### config.mk
export PLATFORM = ihp-sg13g2
export DESIGN_NAME = fp_align_serial
export DESIGN_NICKNAME = d
export VERILOG_FILES = /design/src/rtl/fp_align_serial.sv
export SDC_FILE = /design/constraint.sdc
export NUM_CORES = 1
export LEC_CHECK = 0
export BUFFER_PORTS_ARGS = -buffer_cell sg13g2_buf_1
export CORE_MARGIN = 24
export CORE_UTILIZATION = 50
export DETAILED_ROUTE_END_ITERATION = 10
export PLACE_DENSITY = 0.85
export SLEW_MARGIN = 20
export SYNTH_ARGS = -nofsm -noshare
export SYNTH_HDL_FRONTEND = slang
export SYNTH_SLANG_ARGS = --single-unit
### constraint.sdc
create_clock -name clk -period 2.25 [get_ports clk]
set_input_delay 0.225 -clock clk [delete_from_list [all_inputs] [get_ports clk]]
set_output_delay 0.225 -clock clk [all_outputs]
set_load 0.005 [all_outputs]
### src/rtl/fp_align_serial.sv
// fp_align_serial: pre-add operand alignment; swaps to put the larger exponent first and
// serially right-shifts the smaller mantissa by the exponent difference.
//   clk, rst_n (async, active-low)
//   In_valid/In_ready         operand handshake; A_exp/A_frac, B_exp/B_frac operands
//   Out_valid/Out_ready       result handshake
//   Final_exp                 max exponent; Big_frac/Small_frac aligned mantissas with hidden 1
//   Sticky                    OR of bits shifted out; Swapped = B larger; Invalid = all-ones exponent
module fp_align_serial #(
  parameter int EXP_W  = 3,
  parameter int FRAC_W = 4
) (
  input  logic              clk,
  input  logic              rst_n,
  input  logic              In_valid,
  output logic              In_ready,
  input  logic [EXP_W-1:0]  A_exp,
  input  logic [FRAC_W-1:0] A_frac,
  input  logic [EXP_W-1:0]  B_exp,
  input  logic [FRAC_W-1:0] B_frac,
  output logic              Out_valid,
  input  logic              Out_ready,
  output logic [EXP_W-1:0]  Final_exp,
  output logic [FRAC_W:0]   Big_frac,
  output logic [FRAC_W:0]   Small_frac,
  output logic              Sticky,
  output logic              Swapped,
  output logic              Invalid
);
  localparam int CW = $clog2(FRAC_W + 2);
  typedef enum logic [1:0] {IDLE, COMPARE, SHIFT, DONE} state_t;
  state_t state_q, state_d;
  logic [EXP_W-1:0]  a_exp_q, a_exp_d, b_exp_q, b_exp_d, exp_q, exp_d;
  logic [FRAC_W-1:0] a_frac_q, a_frac_d, b_frac_q, b_frac_d;
  logic [FRAC_W:0]   big_q, big_d, small_q, small_d;
  logic [CW-1:0]     cnt_q, cnt_d, cnt_c;
  logic              sticky_q, sticky_d, swapped_q, swapped_d, invalid_q, invalid_d;
  logic              out_valid_q, out_valid_d;
  logic              swap, inv;
  logic [EXP_W-1:0]  big_e, small_e, diff;
  logic [FRAC_W-1:0] big_f, small_f;
  assign swap    = b_exp_q > a_exp_q;
  assign big_e   = swap ? b_exp_q : a_exp_q;
  assign small_e = swap ? a_exp_q : b_exp_q;
  assign big_f   = swap ? b_frac_q : a_frac_q;
  assign small_f = swap ? a_frac_q : b_frac_q;
  assign diff    = big_e - small_e;
  // Beyond FRAC_W+1 shifts the mantissa is already all zeros, so extra cycles buy nothing.
  assign cnt_c   = (int'(diff) > FRAC_W + 1) ? CW'(FRAC_W + 1) : CW'(diff);
  assign inv     = (&a_exp_q) | (&b_exp_q);
  always_comb begin
    state_d     = state_q;
    a_exp_d     = a_exp_q;
    a_frac_d    = a_frac_q;
    b_exp_d     = b_exp_q;
    b_frac_d    = b_frac_q;
    exp_d       = exp_q;
    big_d       = big_q;
    small_d     = small_q;
    cnt_d       = cnt_q;
    sticky_d    = sticky_q;
    swapped_d   = swapped_q;
    invalid_d   = invalid_q;
    out_valid_d = out_valid_q;
    case (state_q)
      IDLE: if (In_valid) begin
        a_exp_d  = A_exp;
        a_frac_d = A_frac;
        b_exp_d  = B_exp;
        b_frac_d = B_frac;
        state_d  = COMPARE;
      end
      COMPARE: begin
        exp_d     = big_e;
        big_d     = {1'b1, big_f};
        small_d   = {1'b1, small_f};
        sticky_d  = 1'b0;
        swapped_d = swap;
        invalid_d = inv;
        cnt_d     = cnt_c;
        state_d   = (inv || cnt_c == '0) ? DONE : SHIFT;
      end
      SHIFT: begin
        small_d  = small_q >> 1;
        sticky_d = sticky_q | small_q[0];
        cnt_d    = cnt_q - 1'b1;
        state_d  = (cnt_q == CW'(1)) ? DONE : SHIFT;
      end
      default: begin
        // Out_valid is registered, so it rises one cycle after entering DONE.
        out_valid_d = 1'b1;
        if (out_valid_q && Out_ready) begin
          out_valid_d = 1'b0;
          exp_d       = '0;
          big_d       = '0;
          small_d     = '0;
          sticky_d    = 1'b0;
          swapped_d   = 1'b0;
          invalid_d   = 1'b0;
          state_d     = IDLE;
        end
      end
    endcase
  end
  always_ff @(posedge clk or negedge rst_n) begin
    if (!rst_n) begin
      state_q     <= IDLE;
      a_exp_q     <= '0;
      a_frac_q    <= '0;
      b_exp_q     <= '0;
      b_frac_q    <= '0;
      exp_q       <= '0;
      big_q       <= '0;
      small_q     <= '0;
      cnt_q       <= '0;
      sticky_q    <= 1'b0;
      swapped_q   <= 1'b0;
      invalid_q   <= 1'b0;
      out_valid_q <= 1'b0;
    end else begin
      state_q     <= state_d;
      a_exp_q     <= a_exp_d;
      a_frac_q    <= a_frac_d;
      b_exp_q     <= b_exp_d;
      b_frac_q    <= b_frac_d;
      exp_q       <= exp_d;
      big_q       <= big_d;
      small_q     <= small_d;
      cnt_q       <= cnt_d;
      sticky_q    <= sticky_d;
      swapped_q   <= swapped_d;
      invalid_q   <= invalid_d;
      out_valid_q <= out_valid_d;
    end
  end
  assign In_ready   = state_q == IDLE;
  assign Out_valid  = out_valid_q;
  assign Final_exp  = exp_q;
  assign Big_frac   = big_q;
  assign Small_frac = small_q;
  assign Sticky     = sticky_q;
  assign Swapped    = swapped_q;
  assign Invalid    = invalid_q;
endmodule

==> out/results.tsv, run 1 <==
metric	value	unit
initial antenna violation count	0	
min Tclk post-route	1.184	ns
clock insertion delay at the later pin of the skew report	0.23	ns
unrepaired setup endpoints after global routing	no	
RePlAce Congestion	0.4792	
Crit Reg-Reg Startpoint	state_q[1]	
Sequential Power Share	0.558	
CP Launch Type	flop	
global route total overflow	0	
multi-input logic area	1435	µm²
PostCTS Resize Cnt	0	
final hold vios	0	
CP Max Fanout	8	
Cells after Synth	189	
Worst path top cell family by delay	simple AND/OR/NAND/NOR gates	
WL per Instance	24.55	µm
fraction of layout cells with a size suffix above 1	0.05738	
PD cells	693.5	nW/µm²
dpl ws	1.048	ns
crit share post-route	0.5263	
P_leak	0.1863	µW
height of the die	130	µm
largest net degree at the start of global routing	9	
n_diodes	0	
CP cell instances	nor2_1, nand2_2, buf_1, mux2_1	
status	complete, no violations	
DR iter-0 viols	89	
DRT Pass-1 Iters	4	
row cnt	21	
Min-Delay Startpoint	A_exp[0]	
Mapped Nets	207	
Setup crit start	state_q[1]	
area of the mapped netlist	3362	µm²
die area	16900	µm²
# nets final	260	
Clock Tree Buf Depth	2	
Area growth, synth to finish	12.25	%
Sink Count	36	
CP Capture Type	flop	
CTS Buf Count	9	
H-Tree Level Count	3	
Largest stage delay, worst path	0.25	ns
n_taps	0	
Post-CTS Hold Buffers	0	
DR DRC count	0	
Vias	1476	
CTS tree	done	
clk_skew	0.004446	ns
Setup CP Type	reg2reg	
initial core utilization	0.5190	
first-pass GRT wire length	9.892	mm
clk slew on worst S/H paths	0.04	ns
via count of the first global-routing pass	1582	
maxcap violations	0	
filler instances	351	
Seq cells post-synth	36	
number of buffers and inverters on the critical path	1	
PortBufs	35	
setup bufs post-CTS	0	
antenna-violating nets left	0	
DIE WIDTH	130	µm
Worst Tran Pin Value	0.2437	ns
Data arrival, critical path	1.29	ns
Clk pwr share	0.115	
register area share after synthesis	0.5246	
Gate power share	0.327	
Yosys cell types	25	
HPWL Detailed	4.823	mm
Yosys warnings	1	
final wirelength	5.989	mm
Syn Area/Cell	17.79	µm²
Max Slew Vio Count	0	
Crit-path slowest cell	dfrbpq_1	
final-report setup violation count	0	
worst vdd rail ir drop	5625	µV
Vias per Instance	6.049	
max-fanout violation count	0	
relative slew slack	0.9028	
switching portion of total power	0.2961	
clk root buf	buf_4	
min setup slack post-route	1.066	ns
GRT Total Usage	0.05155	
Reg area	1764	µm²
core area	6477	µm²
Hold Crit Class	in2reg	
final setup TNS	0	ns
worst path required time	2.36	ns
Int Pwr	1842	µW
Fmax achieved	844.5	MHz
net switching power	774.8	µW
ys flop type	dfrbpq_1	
I/O pin cnt	36	
==> stage by stage <==
step | util | std cells | hold slack [ns] | area, µm² | total power, µW
floorplan | - | 189 | 0.2680 | 3362 | 2098
global placement | 0.5591 | 231 | 0.2688 | 3622 | 2294
detailed placement | 0.5591 | 231 | 0.2847 | 3622 | 2328
CTS | 0.5826 | 244 | 0.1699 | 3774 | 2629
global route | 0.5826 | 244 | 0.1567 | 3774 | 2793
finish | 0.5826 | 244 | 0.1793 | 3774 | 2617
==> cell usage after synthesis, types with 3 or more instances <==
library cell  count  area, µm²
nor2b_1           5      45.36
mux2_1           16      290.3
a21o_1            9      114.3
nand3_1          14      127.0
buf_1             3      21.77
buf_4             4      58.06
nor2_1           10      72.58
o21ai_1           7      63.50
and2_1            3      27.22
nand2b_1          6      54.43
nor3_1           13      117.9
a22oi_1           9      97.64
nand2_1          16      116.1
dfrbpq_1         36       1764
a21oi_1          11      99.79
a221oi_1          4      58.06
inv_1            11      59.88
==> cells in the final DEF (no fill, tap or decap), drive strengths merged <==
cell	count
o21ai	7
and2	3
nand2	17
xor2	2
nand2b	6
inv	15
dfrbpq	36
nor3	13
nand4	2
mux2	17
nor2b	7
nand3	14
xnor2	2
a21oi	12
a221oi	4
nor2	10
a21o	9
buf	59
a22oi	9
==> worst reg2reg max path: cells and delay by family, from the launching register on <==
family	cells	stage delay, ns
buf+inv	1	0.21
simple gates	2	0.43
flops	1	0.25
mux	1	0.17
==> sequential cells by signal, summed over array words and instances (netlist names), 2 cells and up <==
signal	cells
b_exp_q	3
cnt_q	3
Big_frac	5
b_frac_q	4
state_q	2
Final_exp	3
a_frac_q	4
a_exp_q	3
Small_frac	5
==> layout make-up <==
type,count,area share
Multi-Input combinational cell,134,0.3803
Clock inverter,4,0.005769
Clock buffer,9,0.03462
Inverter,11,0.01587
Sequential cell,36,0.4673
Timing Repair Buffer,50,0.09615
==> worst paths after layout <==
path / to / slack (ns) / depth (start not counted)
worst max-delay path: b_frac_q[1] / 1.07 / 4
worst min-delay path: a_exp_q[0] / 0.18 / 2
worst max register to register: b_frac_q[1] / 1.07 / 4
worst min register to register: Final_exp[2] / 0.29 / 2
max in group asynchronous: b_exp_q[1] / 1.46 / 3
min in group asynchronous: Big_frac[4] / 0.28 / 1
==> power groups by stage <==
stage | clock [µW] | combinational [µW] | sequential (µW)
finish | 301 | 856 | 1460
global route | 334 | 959 | 1500
CTS | 307 | 858 | 1460
detailed placement | 0 | 854 | 1470
global placement | 0 | 833 | 1460
floorplan | 0 | 688 | 1410
==> routing by layer <==
layer   track usage  vias up  routed length [µm]
Metal1            -      804                   -
Metal3      0.08113       13                2750
Metal2       0.1307      659                3195
Metal5            0        -                   0
Metal4            0        0                  42
==> logic make-up after synthesis <==
group	after synthesis	synth area share
and+or+nand+nor	72	0.1840
muxes	17	0.09229
DFF	36	0.5246
buffers and inverters	19	0.04857
AOI/OAI and AO/OA	41	0.1332
xor gates and xnor gates	4	0.01727
No activity file was read; power rests on OpenSTA's default activity.
==> run 2, diff against run 1 <==
- PLACE_DENSITY: 0.85 -> 0.88
- clock period: 2.25 -> 1 ns (I/O delays scaled with it)
==> out/results.tsv, run 2 (same netlist as run 1, synthesis figures left out) <==
metric	value	unit	change
status	finished with violations		
CP Launch Type	flop		
max-fanout violation count	0		unchanged
I/O pin cnt	36		unchanged
maxcap violations	0		unchanged
height of the die	130	µm	unchanged
most frequent cells in the layout	64 x buf_1, 30 x dfrbpq_1, 16 x mux2_1		
core area	6477	µm²	unchanged
worst vdd rail ir drop	32830	µV	+480%
Max Slew Vio Count	0		unchanged
DIE WIDTH	130	µm	unchanged
commonest non-fill, non-tap cell in the layout	buf_1		
crit share post-route	1.036		+0.5095
CP Max Fanout	3		-5
clock insertion delay at the later pin of the skew report	0.23	ns	about the same
P_leak	0.1729	µW	-7.2%
Area growth, synth to finish	23.31	%	
Fmax achieved	965.4	MHz	+14%
initial core utilization	0.5190		unchanged
DRT Pass-1 Iters	4		unchanged
initial antenna violation count	0		unchanged
CP most frequent cell	a21o_1		
relative slew slack	0.9144		+0.01155
RePlAce Congestion	0.4753		-0.81%
Metal2 WL	3.834	mm	+20%
Crit Reg-Reg Startpoint	b_exp_q[0]		
final setup TNS	-0.06896	ns	-0.06896 ns
Clock Tree Buf Depth	2		unchanged
Post-CTS Hold Buffers	0		unchanged
n_taps	0		unchanged
dpl cells	246		+6.5%
HPWL Detailed	5.138	mm	+6.5%
Post-Layout Cell Count	272		+11%
PortBufs	35		unchanged
global route total overflow	0		unchanged
Worst path top cell family by delay	compound AO/OA/AOI/OAI gates		
min Tclk post-route	1.036	ns	-0.1483 ns
CTS tree	done		
Data arrival, critical path	1.15	ns	-0.14 ns
H-Tree Level Count	3		unchanged
n_diodes	0		unchanged
top sig layer	Metal4		
min setup slack post-route	-0.03581	ns	-1.102 ns
clk root buf	buf_4		
PD cells	1585	nW/µm²	+130%
# nets final	285		+9.6%
Largest stage delay, worst path	0.19	ns	-0.06 ns
final-report setup violation count	4		+4
clk_skew	0.007774	ns	+0.003328 ns
clk slew on worst S/H paths	0.04	ns	about the same
unrepaired setup endpoints after global routing	yes		
worst path required time	1.12	ns	-1.24 ns
largest net degree at the start of global routing	9		unchanged
number of buffers and inverters on the critical path	0		-1
via count of the first global-routing pass	1719		+8.7%
failing checks	setup timing		
Vias	1730		+17%
first-pass GRT wire length	10.81	mm	+9.3%
CP Capture Type	flop		
fraction of layout cells with a size suffix above 1	0.1765		+0.1191
antenna-violating nets left	0		unchanged
Crit-path slowest cell	dfrbpq_2		
final hold vios	0		unchanged
Setup crit start	b_exp_q[0]		
Setup CP Type	reg2reg		
Metal3 Routed Length	2.925	mm	+6.4%
GRT Total Usage	0.05661		+0.005057
CTS Buf Count	9		unchanged
WL per Instance	26.26	µm	+7.0%
DR iter-0 viols	203		+130%
Min-Delay Startpoint	B_exp[2]		
CP cell instances	nor2b_2, a21o_1, a21o_1, mux2_1, a21o_1		
final wirelength	7.144	mm	+19%
die area	16900	µm²	unchanged
Vias per Instance	6.360		+5.1%
Hold Crit Class	in2reg		
Sink Count	36		unchanged
Worst Tran Pin Value	0.2147	ns	-0.02897 ns
row cnt	21		unchanged
Metal4 Routed Length	384	µm	+810%
DR DRC count	0		unchanged
[run 2: changes by cell type in the layout (fill, tap and decap cells not counted), sizes merged]
cell,before,now
buf,59,87
[run 2: metrics by stage]
| stage | instance area, µm² | utilization | setup slack, ns | hold WS [ns] | power, µW |
|---|---|---|---|---|---|
| 6_report | 4146 | 0.6401 | -0.03581 | 0.06091 | 6573 |
| 3_5_place_dp | 3758 | 0.5801 | -0.06591 | 0.2752 | 5405 |
| 4_1_cts | 3993 | 0.6165 | -0.002017 | 0.05177 | 6243 |
| 2_1_floorplan | 3366 | - | -0.01406 | 0.1970 | 4729 |
| 3_3_place_gp | 3758 | 0.5801 | -0.005263 | 0.2709 | 5277 |
| 5_1_grt | 4146 | 0.6401 | -0.08682 | 0.03669 | 6969 |
[run 2: metal layers]
layer | vias to the layer above | track usage
Metal3 | 74 | 0.08605
Metal5 | - | 0
Metal4 | 0 | 0
Metal1 | 860 | -
Metal2 | 796 | 0.1475
[run 2: path summary, 6_finish.rpt]
| kind | cells past startpoint | slack [ns] | end |
|---|---|---|---|
| setup / recovery | 5 | -0.04 | Final_exp[1] |
| setup reg to reg | 5 | -0.04 | Final_exp[1] |
| max in group asynchronous | 2 | 0.52 | Big_frac[0] |
| hold / removal | 2 | 0.06 | b_exp_q[2] |
| hold reg to reg | 2 | 0.28 | Final_exp[2] |
| min in group asynchronous | 1 | 0.20 | b_frac_q[2] |
[run 2: area by class of cell]
cell class / count / area, µm²
clock inverters: 4 / 21.77
clock buffers: 12 / 152.4
multi-input cells: 134 / 1511
fillers: 313 / 2332
flip-flops and latches: 36 / 1774
repair buffers: 75 / 624.2
inverters: 11 / 61.69
[run 2: timing repair]
action	CTS	global route
pin swaps	1	10
resized for setup	7	22
setup buffers	4	6
setup endpoints to repair	11	17
cloned	0	0
[run 2: report_power, final]
part	internal [µW]	switching (µW)
registers	2900	388
logic	1280	1290
clock network	375	343
total	4560	2020
